==> config.mk <==
export PLATFORM = ihp-sg13g2
export DESIGN_NAME = apb4_ram_ws
export DESIGN_NICKNAME = d
export VERILOG_FILES = /design/src/rtl/apb4_ram_ws.sv
export SDC_FILE = /design/constraint.sdc
export NUM_CORES = 1
export LEC_CHECK = 0
export ABC_AREA = 1
export BUFFER_PORTS_ARGS = -buffer_cell sg13g2_buf_2
export CAP_MARGIN = 40
export CORE_MARGIN = 30
export CORE_UTILIZATION = 30
export DETAILED_ROUTE_END_ITERATION = 8
export PLACE_DENSITY = 0.54
export SLEW_MARGIN = 20
export SYNTH_ARGS = -nofsm -noshare
export SYNTH_HDL_FRONTEND = slang
export SYNTH_SLANG_ARGS = --single-unit
==> constraint.sdc <==
create_clock -name pclk -period 3.2 [get_ports pclk]
set_clock_uncertainty 0.05 [all_clocks]
set_input_delay 0.16 -clock pclk [delete_from_list [all_inputs] [get_ports pclk]]
set_output_delay 0.16 -clock pclk [all_outputs]
set_load 0.05 [all_outputs]
==> src/rtl/apb4_ram_ws.sv <==
// APB4 slave RAM with byte strobes, configurable wait states, a protected upper region,
// alignment/range error detection and a saturating error counter.
module apb4_ram_ws #(
  parameter int unsigned ADDR_WIDTH  = 8,
  parameter int unsigned DATA_WIDTH  = 32,
  parameter int unsigned DEPTH       = 32,
  parameter int unsigned WAIT_STATES = 0,
  parameter int unsigned PROT_BASE   = DEPTH,
  parameter logic [31:0] ERR_DATA    = 32'hDEAD_BEEF
) (
  input  logic                    pclk,
  input  logic                    presetn,
  input  logic                    psel,
  input  logic                    penable,
  input  logic                    pwrite,
  input  logic [ADDR_WIDTH-1:0]   paddr,
  input  logic [DATA_WIDTH-1:0]   pwdata,
  input  logic [DATA_WIDTH/8-1:0] pstrb,
  input  logic [2:0]              pprot,
  output logic [DATA_WIDTH-1:0]   prdata,
  output logic                    pready,
  output logic                    pslverr,
  output logic [7:0]              err_cnt
);

  localparam int unsigned NB = DATA_WIDTH / 8;
  localparam int unsigned LB = (NB > 1) ? $clog2(NB) : 0;
  localparam int unsigned IW = ADDR_WIDTH - LB;
  localparam int unsigned MW = (DEPTH > 1) ? $clog2(DEPTH) : 1;
  localparam logic [IW:0] DEPTH_W = (IW+1)'(DEPTH);
  localparam logic [IW:0] PROT_W  = (IW+1)'(PROT_BASE);
  localparam logic [3:0]  WS_LOAD = 4'(WAIT_STATES);
  localparam logic [DATA_WIDTH-1:0] ERR_D = DATA_WIDTH'(ERR_DATA);

  typedef enum logic {IDLE, ACCESS} state_t;

  state_t                  state_q, state_d;
  logic [3:0]              cnt_q, cnt_d;
  logic                    latch_en;
  logic                    complete;

  logic [ADDR_WIDTH-1:0]   addr_q;
  logic                    write_q;
  logic [DATA_WIDTH-1:0]   wdata_q;
  logic [NB-1:0]           strb_q;
  logic [2:0]              prot_q;

  logic [DATA_WIDTH-1:0]   mem [DEPTH];

  logic [IW-1:0]           widx;
  logic [MW-1:0]           midx;
  logic                    misalign;
  logic                    out_of_range;
  logic                    prot_viol;
  logic                    err;
  logic                    unused_prot;

  assign widx = addr_q[ADDR_WIDTH-1:LB];
  assign midx = widx[MW-1:0];
  assign unused_prot = ^prot_q[2:1];

  // Sub-word address bits only exist when a word is wider than one byte
  if (LB > 0) begin : g_align
    assign misalign = |addr_q[LB-1:0];
  end else begin : g_noalign
    assign misalign = 1'b0;
  end

  assign out_of_range = {1'b0, widx} >= DEPTH_W;
  assign prot_viol    = write_q && !prot_q[0] && ({1'b0, widx} >= PROT_W);
  assign err          = out_of_range || misalign || prot_viol;

  // State register
  always_ff @(posedge pclk or negedge presetn) begin
    if (!presetn) begin
      state_q <= IDLE;
      cnt_q   <= 4'd0;
    end else begin
      state_q <= state_d;
      cnt_q   <= cnt_d;
    end
  end

  // Next-state and wait-counter logic
  always_comb begin
    state_d  = state_q;
    cnt_d    = cnt_q;
    latch_en = 1'b0;
    unique case (state_q)
      IDLE: begin
        if (psel && !penable) begin
          latch_en = 1'b1;
          cnt_d    = WS_LOAD;
          state_d  = ACCESS;
        end
      end
      ACCESS: begin
        if (!psel) begin
          state_d = IDLE;
        end else if (!penable) begin
          latch_en = 1'b1;
          cnt_d    = WS_LOAD;
        end else if (cnt_q != 4'd0) begin
          cnt_d = cnt_q - 4'd1;
        end else begin
          state_d = IDLE;
        end
      end
      default: state_d = IDLE;
    endcase
  end

  // Response outputs; read data is only driven in the completing cycle of a read
  always_comb begin
    complete = (state_q == ACCESS) && psel && penable && (cnt_q == 4'd0);
    pready   = complete;
    pslverr  = complete && err;
    prdata   = '0;
    if (complete && !write_q) begin
      prdata = err ? ERR_D : mem[midx];
    end
  end

  // Setup-phase capture; later bus changes are ignored until the next setup
  always_ff @(posedge pclk or negedge presetn) begin
    if (!presetn) begin
      addr_q  <= '0;
      write_q <= 1'b0;
      wdata_q <= '0;
      strb_q  <= '0;
      prot_q  <= 3'd0;
    end else if (latch_en) begin
      addr_q  <= paddr;
      write_q <= pwrite;
      wdata_q <= pwdata;
      strb_q  <= pstrb;
      prot_q  <= pprot;
    end
  end

  // Storage: reset clears every word, errored writes are dropped
  always_ff @(posedge pclk or negedge presetn) begin
    if (!presetn) begin
      for (int i = 0; i < int'(DEPTH); i++) begin
        mem[i] <= '0;
      end
    end else if (complete && write_q && !err) begin
      for (int l = 0; l < int'(NB); l++) begin
        if (strb_q[l]) begin
          mem[midx][8*l +: 8] <= wdata_q[8*l +: 8];
        end
      end
    end
  end

  // Saturating count of errored completions
  always_ff @(posedge pclk or negedge presetn) begin
    if (!presetn) begin
      err_cnt <= 8'd0;
    end else if (complete && err && (err_cnt != 8'hFF)) begin
      err_cnt <= err_cnt + 8'd1;
    end
  end

endmodule

# Word level (Yosys, flattened, before mapping)
# Index checks and enable logic that the tools add are counted.
# totals
register_bits,1083
inputBits,52
output_inout_bits,42
# op_classes
n_addsub,2
magnitude_cmp,3
eq_ne,4
muxes,37
bitwise_logic,2
reduce_logical,22
# op_table
op,n
$mux W1024,7
$bwmux W1024,4
$demux W32 S5,4
$bmux W32 S5,1
$mux W32,5
$mux W24,1
$mux W16,1
$mux W4,4
$ge A6 B6 Y1 const B,2
$logic_and A1 B1 Y1,12
$add A8 B1 Y8 const B,1
$mux W8,1
$ne A8 B8 Y1 const B,1
$pmux W4 S2,1
$lt A6 B1 Y1 const B,1
$mux W1,6
$not A5 Y6,1
$logic_not A1 Y1,4
$logic_not A4 Y1,1
$ne A2 B2 Y1 const B,2
$pmux W1 S2,2
$reduce_bool A4 Y1,1
$sub A4 B1 Y4 const B,1
$ne A3 B2 Y1 const B,1
4 further kinds,5

# Longest topological paths before layout
# Gate-level depths: netlist of the first run.
# logic_depth
word_depth,16
depth_mapped,14

# Worst setup path after synthesis of the first run
# No wires, ideal clock.
# synth_path
path_type,reg2reg
start,reg cnt_q[1]
end,reg mem[671] in the netlist's numbering
setup_time_ps,128
arrival_ps,1412
setup_slack_ps,1609
path_stages_with_launch,14
synth_period_minus_slack_ps,1591
cell_sequence,dfrbpq_1 -> buf_16 -> nor3_2 -> nand2_2 -> nor2_2 -> nand3_1 -> buf_4 -> nor2_2 -> buf_8 -> buf_16 -> nand2_2 -> buf_8 -> buf_16 -> o21ai_1
# synth_via
elab_chain_len,4
# synth_lines
item,line_no,text
from (decl),38,"logic [3:0] cnt_q, cnt_d;"
from (signal assigned),80,cnt_q <= cnt_d;
$logic_not A4 Y1,115,complete = (state_q == ACCESS) && psel && penable && (cnt_q == 4'd0);
$logic_and A1 B1 Y1,115,
named net pready,21,"output logic pready,"
$logic_and A1 B1 Y1 (2 in series),147,end else if (complete && write_q && !err) begin
"to (signal, indexed assignment)",150,mem[midx][8*l +: 8] <= wdata_q[8*l +: 8];
to (decl),48,logic [DATA_WIDTH-1:0] mem [DEPTH];
# The timed path passes the listed nets, and every way through them passes these cells.
# A chain may end at the register's enable or synchronous reset.

# Worst setup path in the final report of the first run
# layout_path
start,reg addr_q[5]
end,out prdata[16]
# layout_via
elab_chain_len,6
elab_cells_between_ends,10
# layout_lines
item,line_no,text
from (decl),42,logic [ADDR_WIDTH-1:0] addr_q;
from (signal assigned),133,addr_q <= paddr;
$not A5 Y6 (not written as such),120,prdata = err ? ERR_D : mem[midx];
$bmux W32 S5,120,
$mux W32 (not written as such) (2 in series),120,
$mux W32 (*),120,
$mux W32 (*),119,if (complete && !write_q) begin
to (decl),20,"output logic [DATA_WIDTH-1:0] prdata,"
# Mark *: on every way between the ends. The rest lies on a longest branch, timed or not. The select of a mux whose other input is x is not followed.

==> impl_metrics.py, run 1 <==
metrics = {
    "critical_path": {
        "cp_data_required_time_ns": 2.99,
        "cp_num_buf_inv": 5,
        "worstSetupPathType": "register to output port",
        "cpPeakStageDelay_ns": 0.38,
        "cpLargestDelayFamily": "buffers and inverters",
        "crit_path_cell_trace": "inv_1 -> nor3_1 -> inv_1 -> buf_1 -> buf_1 -> nor2_1 -> nor2_1 -> nand3_1 -> nor2b_1 -> nor2b_1 -> buf_2",
        "arrival_ns": 2.63,
        "worstSetupEndpointType": "output port",
        "regToRegSetupSlack_ns": 0.69,
        "start_kind": "register",
        "cp_slowest_cell": "inv_1",
        "worstPathMaxFanout": 8,
    },
    "grt": {
        "grt_antenna_before_repair": 3,
        "grt_overflow": 0,
        "grt_pass1_vias": 44915,
        "grt_max_degree": 17,
        "grt_pass1_wl_um": 352000,
        "grt_use_total_pct": 7.35,
    },
    "detailed_routing": {
        "dr.pass1.iters": 5,
        "vias": 44407,
        "drtAntennaViolNets": 0,
        "routedWlPerCell_um": 35.2,
        "drt_wl_total_um": 242000,
        "drc": 0,
        "avgViaCountPerCell": 6.45,
        "drt_iter0_drc": 2201,
    },
    "die": {
        "core_area_um2": 341000,
        "ioPinCount": 94,
        "die-area_um2": 417000,
        "rows": 154,
        "tap_cells": 0,
        "start_util_pct": 30.2,
        "dieWidth_um": 646,
        "die_h_um": 646,
    },
    "sta": {
        "rsz0062_at_grt": "true",
        "slew_viol_final": 0,
        "worst_pin_slew_ns": 0.692,
        "slew_headroom_pct": 72.4,
        "drv_fanout": 1,
        "fmax_mhz": 352,
        "post-route-period-util_pct": 88.7,
        "tns_ns": 0,
        "min_period_ns": 2.84,
        "whs_ns": 0.166,
        "setup_violations": 0,
        "hold_violations": 0,
    },
    "place": {
        "placed_area_um2": 98600,
        "dp_hpwl_um": 185000,
        "port_buffers": 90,
        "gp_congestion": 0.468,
        "place_inst": 6648,
    },
    "cells_and_area": {
        "fin_area_um2": 108000,
        "antenna_cells": 0,
        "layout.cells.non_filler": 6890,
        "drive_above_1_share_pct": 11.9,
        "most-common-layout-cells": "1536 x nand2_1, 1136 x o21ai_1, 1080 x dfrbpq_1",
        "syn_to_final_growth_pct": 5.28,
        "mostFrequentLayoutCell": "nand2_1",
        "finalNetCount": 6935,
        "n_fill_cell": 22433,
    },
    "clocking": {
        "clkSlewWorstSetupHoldPaths_ns": 0.02,
        "cts_tree": "done",
        "cts.sinks": 1082,
        "root_buffer": "buf_16",
        "clk_path_buf_depth": 4,
        "clk_latency_ns": 0.44,
        "cts_inserted_buffers": 185,
        "htreeDepth": 5,
    },
    "min_path": {
        "min_path_type": "input port to async pin",
    },
    "logic_synthesis": {
        "seq_area_frac_synth_pct": 51.5,
        "syn-num-nets": 6272,
        "synth_cell_types": 25,
        "syn_area_um2": 103000,
        "yosysWarnings": 1,
        "avgSynthCellArea_um2": 16.5,
        "synthCells": 6220,
        "synth.ff_latch_count": 1082,
    },
    "power_and_ir_drop": {
        "p_leak_nw": 15000,
        "powerDensity_nw_per_um2": 315,
        "ir_drop_mv": 8.58,
        "total_power_mw": 34.1,
    },
    "flow_run": {
        "cap_violations": 0,
    },
    "outcome": {
        "violations": "fanout limit",
        "status": "finished with violations",
    },
}
[path summary, 6_finish.rpt]
| kind | start | to | cells after the start |
|---|---|---|---|
| setup reg to reg | cnt_q[1]$_DFFE_PN0P_ | mem[820]$_DFFE_PN0P_ | 12 |
| setup / recovery | addr_q[5]$_DFFE_PN0P_ | prdata[16] | 11 |
| max in group asynchronous | presetn | mem[878]$_DFFE_PN0P_ | 6 |
| min in group pclk | pwdata[16] | wdata_q[16]$_DFFE_PN0P_ | 4 |
| hold / removal | presetn | mem[127]$_DFFE_PN0P_ | 2 |
| hold reg to reg | cnt_q[3]$_DFFE_PN0P_ | cnt_q[3]$_DFFE_PN0P_ | 2 |
[timing repair]
item / 4_1_cts / 5_1_grt
hold buffers: 48 / 0
hold endpoints to repair: 52 / 0
resized for setup: 7 / 27
endpoints found under the setup margin: 31 / 32
setup buffers: 0 / 0
[state kept, by name, indices dropped and copies added, names as in the netlist]
name and cells:
addr_q 8, cnt_q 4, err_cnt 8, mem 1024, state_q 1, strb_q 4
wdata_q 32, write_q 1
[kinds of logic after synthesis]
family,synth area share (%)
buf+inv,12.6
compound gates,11.4
mux,0.0882
simple gates,24.4
flops,51.5
xor+xnor,0.0847
[where the power goes]
part	switching, mW	total [mW]	internal [mW]
Clock	4.41	13.2	8.82
Sequential	0.0902	18.7	18.6
Combinational	1.71	2.18	0.471
Total	6.22	34.1	27.9
[synth_stat cells, drive strengths merged]
library cell,instances,share of area (%)
xor2,2,0.028
nand3b,3,0.037
nor2b,264,2.3
a22oi,64,0.68
buf,571,12
o21ai,1136,10
mux2,5,0.088
nor3,15,0.16
nand2b,1,0.0088
a21oi,76,0.67
nand3,273,2.4
nand2,1902,15
dfrbpq,1082,52
dlygate4sd2,1,0.014
nor2,653,4.7
xnor2,4,0.056
inv,168,0.95
[worst reg2reg max path, stage delays in order, from the launching register on]
cell      delay [ns]
dfrbpq_1        0.21
nor3_2          0.12
nand2_2         0.11
nor2_2          0.12
nand3_1         0.11
buf_1           0.31
nor2_2          0.41
buf_2           0.26
buf_1           0.15
nand2_2         0.08
buf_1           0.16
buf_1           0.19
o21ai_1         0.11
[cell type report]
cell class | count | area (um2) | area share (%)
multi-input cells | 4398 | 37000 | 34.1
clock buffers | 194 | 8800 | 8.13
flip-flops and latches | 1082 | 53000 | 48.9
repair buffers | 1048 | 8530 | 7.87
inverters | 168 | 980 | 0.905
[routing by layer]
| layer | GRT usage (%) | up-vias | wire length [um] |
|---|---|---|---|
| Metal4 | 0.226 | 14 | 8180 |
| Metal5 | 0 | - | 55 |
| Metal2 | 17.2 | 21339 | 123000 |
| Metal1 | - | 22169 | - |
| Metal3 | 12.4 | 885 | 112000 |
[metrics by stage]
| stage | worst slack [ns] | util (%) |
|---|---|---|
| final | 0.361 | 31.8 |
| after global placement | 0.350 | 28.9 |
| after detailed placement | 0.275 | 29.0 |
| after floorplan | 1.61 | - |
| after CTS | 0.00000688 | 31.8 |
| after global routing | -0.0101 | 31.8 |
(Power assumes the default switching activity.)
==> inputs of run 2 (changes only) <==
--- a/config.mk
+++ b/config.mk
@@ -8,11 +8,13 @@
 export ABC_AREA = 1
 export BUFFER_PORTS_ARGS = -buffer_cell sg13g2_buf_2
 export CAP_MARGIN = 40
+export CORE_ASPECT_RATIO = 0.5
 export CORE_MARGIN = 30
 export CORE_UTILIZATION = 30
+export CTS_CLUSTER_SIZE = 6
 export DETAILED_ROUTE_END_ITERATION = 8
 export PLACE_DENSITY = 0.54
-export SLEW_MARGIN = 20
+export SLEW_MARGIN = 25
 export SYNTH_ARGS = -nofsm -noshare
 export SYNTH_HDL_FRONTEND = slang
 export SYNTH_SLANG_ARGS = --single-unit
==> run 2 against run 1 <==
- the run still ends with fanout limit unresolved
- count of clock-buffer cells in the layout rose by 47
- critical endpoint is now prdata[3]
- maximum frequency fell by 3.4%
- largest cell class unchanged
- via count fell by 0.52%
- non-clock buffer count fell by 3
- flip-flop and latch count did not move
==> impl_metrics.py, run 2 (synthesized netlist as in run 1, its figures left out) <==
metrics = {
    "critical_path": {
        "reg2reg_to": "mem[20]$_DFFE_PN0P_",
        "worstPathMaxFanout": 8,
        "cp_slowest_cell": "nor2b_1",
        "cp_num_buf_inv": 5,
        "r2r_cells": 7,
        "cpLargestDelayFamily": "simple AND/OR/NAND/NOR gates",
        "arrival_ns": 2.73,
        "worstSetupPathType": "register to output port",
        "cp_data_required_time_ns": 2.99,
        "crit_path_cell_trace": "buf_1 -> nand2_1 -> buf_2 -> buf_2 -> buf_2 -> nor2b_1 -> nor2_1 -> nand2_1 -> nand2_1 -> nand2_1 -> nor2_1 -> nor2b_1 -> nor2b_1 -> buf_2",
        "worstSetupEndpointType": "output port",
        "start_kind": "register",
        "reg2reg_from": "addr_q[5]$_DFFE_PN0P_",
        "cpPeakStageDelay_ns": 0.30,
        "regToRegSetupSlack_ns": 0.53,
    },
    "clocking": {
        "cts_setup_buffers": 0,
        "root_buffer": "buf_16",
        "cts.sinks": 1082,
        "htreeDepth": 5,
        "cts_inserted_buffers": 230,
        "cts_tree": "done",
        "clk_path_buf_depth": 4,
        "clk_latency_ns": 0.44,
        "clkSlewWorstSetupHoldPaths_ns": 0.02,
    },
    "sta": {
        "tns_ns": 0,
        "setup_violations": 0,
        "post-route-period-util_pct": 91.8,
        "worst_pin_slew_ns": 0.791,
        "rsz0062_at_grt": "false",
        "whs_ns": 0.224,
        "drv_fanout": 1,
        "min_period_ns": 2.94,
        "slew_viol_final": 0,
        "slew_headroom_pct": 68.5,
        "hold_violations": 0,
        "layout_setup_ws_ns": 0.262,
        "fmax_mhz": 340,
    },
    "place": {
        "placed_area_um2": 98600,
        "dp_hpwl_um": 184000,
        "gp_congestion": 0.454,
        "place_inst": 6644,
        "dp_slack_ns": 0.554,
        "port_buffers": 90,
    },
    "cells_and_area": {
        "drive_above_1_share_pct": 12.2,
        "most-common-layout-cells": "1541 x nand2_1, 1136 x o21ai_1, 1082 x dfrbpq_1",
        "top_register": "mem",
        "n_fill_cell": 22284,
        "final_util_pct": 32.4,
        "antenna_cells": 0,
        "layout.cells.non_filler": 6935,
        "fin_area_um2": 110000,
        "finalNetCount": 6977,
        "reg_top3": "mem: 1024 flops, wdata_q: 32 flops",
        "syn_to_final_growth_pct": 7.30,
        "regArea_um2": 53000,
        "mostFrequentLayoutCell": "nand2_1",
        "largest_reg_flops": 1024,
        "multi_input_area_um2": 36900,
    },
    "min_path": {
        "hold_end": "wdata_q[19]$_DFFE_PN0P_",
        "hold_start": "pwdata[19]",
        "hold_path_depth": 4,
        "min_path_type": "input port to register",
    },
    "grt": {
        "grt_max_degree": 17,
        "grt_pass1_vias": 45380,
        "grt_use_total_pct": 7.30,
        "grt_antenna_before_repair": 1,
        "grt_pass1_wl_um": 354000,
        "grt_overflow": 0,
    },
    "power_and_ir_drop": {
        "swShare_pct": 18.2,
        "ir_drop_mv": 17.2,
        "p_seq_share_pct": 50.9,
        "powerDensity_nw_per_um2": 332,
        "comb_power_share_pct": 6.0,
        "intPower_mw": 30.0,
        "total_power_mw": 36.7,
        "p_leak_nw": 15000,
        "p_sw_mw": 6.68,
        "clkPwrFrac_pct": 43.1,
    },
    "outcome": {
        "violations": "fanout limit",
        "status": "finished with violations",
    },
    "die": {
        "rows": 109,
        "start_util_pct": 30.2,
        "tap_cells": 0,
        "dieWidth_um": 888,
        "die_h_um": 474,
        "die-area_um2": 421000,
        "ioPinCount": 94,
        "core_area_um2": 341000,
    },
    "detailed_routing": {
        "metal3WireLength_um": 118000,
        "drt_wl_total_um": 245000,
        "drc": 0,
        "vias": 44175,
        "avgViaCountPerCell": 6.37,
        "wl_metal4_um": 6240,
        "drt-metal2-wl_um": 121000,
        "dr.pass1.iters": 7,
        "drtAntennaViolNets": 0,
        "drt_iter0_drc": 2173,
        "top_layer": "Metal5",
        "routedWlPerCell_um": 35.3,
    },
    "flow_run": {
        "cap_violations": 0,
    },
}
==> run 2: worst min-delay path: cells and delay by family <==
family	cells	cell delay [ns]
buffers and inverters	2	0.41
AND/OR/NAND/NOR	1	0.03
AO/OA/AOI/OAI	1	0.03
==> run 2: power by group through the flow <==
stage | Combinational [mW] | Clock (mW) | Sequential, mW
final | 2.21 | 15.8 | 18.7
after detailed placement | 2.18 | 0 | 18.8
after global routing | 2.42 | 16.3 | 18.7
after global placement | 2.18 | 0 | 18.8
after floorplan | 1.00 | 0 | 18.8
after CTS | 2.23 | 15.8 | 18.7
==> run 2: how the worst max path moves through the flow <==
stage                      endpoint  slack, ns  cells past startpoint             startpoint
2_1_floorplan  mem[671]$_DFFE_PN0P_       1.61                     13   cnt_q[1]$_DFFE_PN0P_
3_3_place_gp    mem[16]$_DFFE_PN0P_       0.54                      7  addr_q[5]$_DFFE_PN0P_
3_5_place_dp   mem[290]$_DFFE_PN0P_       0.55                     12                penable
4_1_cts                   prdata[3]       0.07                     10  addr_q[2]$_DFFE_PN0P_
5_1_grt                   prdata[9]       0.03                     14  addr_q[2]$_DFFE_PN0P_
6_report                  prdata[3]       0.26                     14  addr_q[2]$_DFFE_PN0P_
==> run 2: cell type report <==
type                            count  area share [%]
Inverter                          168           0.883
Sequential cell                  1082            48.0
Clock inverter                      1         0.00986
Clock buffer                      241            9.90
Multi-Input combinational cell   4398            33.5
Timing Repair Buffer             1045            7.71
==> run 2: what timing repair did <==
item                                   4_1_cts  5_1_grt
gates resized for setup                      0        2
hold buffers                                49        0
endpoints found under the hold margin       52        0
setup endpoints to repair                    0        5
==> run 2: per-layer routing <==
metal	vias to the layer above	global-route usage, %
Metal4	20	0.0768
Metal5	-	0
Metal1	22298	-
Metal3	744	12.8
Metal2	21113	16.6
==> inputs of run 3 (changes only) <==
--- a/config.mk
+++ b/config.mk
@@ -8,12 +8,14 @@
 export ABC_AREA = 1
 export BUFFER_PORTS_ARGS = -buffer_cell sg13g2_buf_2
 export CAP_MARGIN = 40
+export CELL_PAD_IN_SITES_DETAIL_PLACEMENT = 0
+export CELL_PAD_IN_SITES_GLOBAL_PLACEMENT = 1
 export CORE_ASPECT_RATIO = 0.5
-export CORE_MARGIN = 30
 export CORE_UTILIZATION = 30
 export CTS_CLUSTER_SIZE = 6
 export DETAILED_ROUTE_END_ITERATION = 8
-export PLACE_DENSITY = 0.54
+export GPL_TIMING_DRIVEN = 0
+export PLACE_DENSITY = 0.62
 export SLEW_MARGIN = 25
 export SYNTH_ARGS = -nofsm -noshare
 export SYNTH_HDL_FRONTEND = slang
==> run 3 against run 2 <==
- the flow still finishes with violations (fanout limit)
- cell area grew 10%
- sequential power is essentially flat
- register-to-register slack gained 0.10 ns
- worst hold slack got worse by 0.014 ns
- setup slack worse by 0.19 ns
- global-route usage up 6.3 points
- routed wire length up 72%
- cell count grew 4.2%
- die area shrank 7.9%
- via count rose by 16%
- flip-flop and latch count did not move
- largest cell class unchanged
- non-clock buffer count grew 280
==> impl_metrics.py, run 3 (synthesized netlist as in run 1, its figures left out) <==
metrics = {
    "outcome": {
        "status": "finished with violations",
        "violations": "fanout limit",
    },
    "sta": {
        "drv_fanout": 3,
        "post-route-period-util_pct": 97.9,
        "hold_violations": 0,
        "worst_pin_slew_ns": 0.772,
        "setup_violations": 0,
        "min_period_ns": 3.13,
        "rsz0062_at_grt": "true",
        "fmax_mhz": 319,
        "tns_ns": 0,
        "slew_viol_final": 0,
        "slew_headroom_pct": 69.2,
    },
    "min_path": {
        "min_path_type": "input port to register",
    },
    "detailed_routing": {
        "vias": 51076,
        "avgViaCountPerCell": 7.07,
        "drc": 0,
        "drtAntennaViolNets": 0,
        "routedWlPerCell_um": 58.2,
        "drt_iter0_drc": 5400,
        "drt_wl_total_um": 420000,
        "dr.pass1.iters": 7,
    },
    "grt": {
        "grt_pass1_vias": 48977,
        "grt_max_degree": 17,
        "grt_pass1_wl_um": 538000,
        "grt_overflow": 0,
        "grt_use_total_pct": 13.6,
        "grt_antenna_before_repair": 27,
    },
    "place": {
        "dp_hpwl_um": 342000,
        "port_buffers": 90,
        "gp_congestion": 0.512,
    },
    "clocking": {
        "cts_tree": "done",
        "clk_latency_ns": 0.45,
        "clkSlewWorstSetupHoldPaths_ns": 0.03,
        "htreeDepth": 5,
        "clk_path_buf_depth": 4,
        "root_buffer": "buf_16",
        "cts_inserted_buffers": 230,
        "cts.sinks": 1082,
    },
    "cells_and_area": {
        "finalNetCount": 7257,
        "drive_above_1_share_pct": 19.2,
        "mostFrequentLayoutCell": "nand2_1",
        "top_register": "mem",
        "final_util_pct": 35.6,
        "syn_to_final_growth_pct": 18.1,
        "largest_reg_flops": 1024,
        "reg_top3": "mem: 1024 flops, wdata_q: 32 flops",
        "most-common-layout-cells": "1541 x nand2_1, 1136 x o21ai_1, 1082 x dfrbpq_1",
    },
    "die": {
        "ioPinCount": 94,
        "die-area_um2": 388000,
        "tap_cells": 0,
        "core_area_um2": 341000,
        "die_h_um": 449,
        "start_util_pct": 30.2,
        "rows": 109,
        "dieWidth_um": 863,
    },
    "critical_path": {
        "worstPathMaxFanout": 8,
        "worstSetupEndpointType": "output port",
        "arrival_ns": 2.92,
        "start_kind": "register",
        "cp_data_required_time_ns": 2.99,
        "worstSetupPathType": "register to output port",
    },
    "flow_run": {
        "cap_violations": 0,
    },
    "power_and_ir_drop": {
        "ir_drop_mv": 19.4,
        "p_leak_nw": 14500,
        "powerDensity_nw_per_um2": 319,
    },
}
run 3: changes by cell type in the layout (fill, tap and decap cells not counted), moves of 34 or more:
| cell | delta |
|---|---|
| buf_1 | -200 |
| buf_16 | +136 |
| buf_2 | +91 |
| buf_4 | +71 |
| buf_8 | +182 |
| nor2_1 | -34 |
| nor2_2 | +34 |
run 3: worst max-delay path, stage by stage (launching register included):
cell and delay (ns):
dfrbpq_1 0.17, buf_2 0.09, inv_1 0.10, nor3_2 0.37, inv_2 0.28, buf_1 0.25
buf_1 0.37, nor2_1 0.34, nor2_1 0.09, nand3_1 0.07, nor2b_1 0.04, nor2b_1 0.11
buf_2 0.18
run 3: final cells by class:
cell class	count	area (um2)
Fill cell	21738	219000
Sequential cell	1082	53000
Multi-Input combinational cell	4398	37200
Buffer	571	12200
Clock buffer	241	10900
Timing Repair Buffer	754	7190
Inverter	168	982
Antenna cell	12	65.3
Clock inverter	1	10.9
run 3: timing repair:
item                                    in CTS  in global routing
setup buffers                                0                  3
pin swaps                                    3                  4
endpoints found under the setup margin      32                 32
endpoints found under the hold margin       50                  0
resized for setup                          174                 72
hold buffers                                48                  0
run 3: power breakdown:
group / switching [mW] / internal [mW] / total (mW)
logic: 3.20 / 0.792 / 3.99
registers: 0.0765 / 18.6 / 18.7
clock network: 5.15 / 10.9 / 16.1
total: 8.43 / 30.3 / 38.8
run 3: metrics by stage:
stage / hold slack, ns / total power [mW] / cell area [um2] / setup slack, ns / cells
after floorplan: 0.207 / 19.8 / 103000 / 1.61 / 6220
after global placement: 0.222 / 22.6 / 104000 / -11.85 / 6310
after detailed placement: 0.226 / 22.5 / 109000 / -0.472 / 6941
after CTS: 0.103 / 38.4 / 121000 / 0.00108 / 7220
after global routing: 0.126 / 39.2 / 121000 / -0.0200 / 7221
final: 0.210 / 38.8 / 122000 / 0.0686 / 7227
run 3: worst paths after layout:
check	end	slack, ns	start	depth (start not counted)
worst max-delay path	prdata[23]	0.07	addr_q[4]$_DFFE_PN0P_	12
worst min-delay path	wdata_q[24]$_DFFE_PN0P_	0.21	pwdata[24]	4
worst max register to register	mem[236]$_DFFE_PN0P_	0.63	cnt_q[1]$_DFFE_PN0P_	15
worst min register to register	mem[937]$_DFFE_PN0P_	0.23	mem[937]$_DFFE_PN0P_	2
max in group asynchronous	mem[68]$_DFFE_PN0P_	1.58	presetn	6
min in group asynchronous	mem[972]$_DFFE_PN0P_	0.60	presetn	3
run 3: metal layers:
layer | routed length, um | vias to the layer above | track usage, %
Metal5 | 11400 | - | 0.903
Metal2 | 167000 | 25115 | 26.8
Metal3 | 213000 | 2698 | 25.5
Metal4 | 29700 | 362 | 1.02
Metal1 | - | 22901 | -
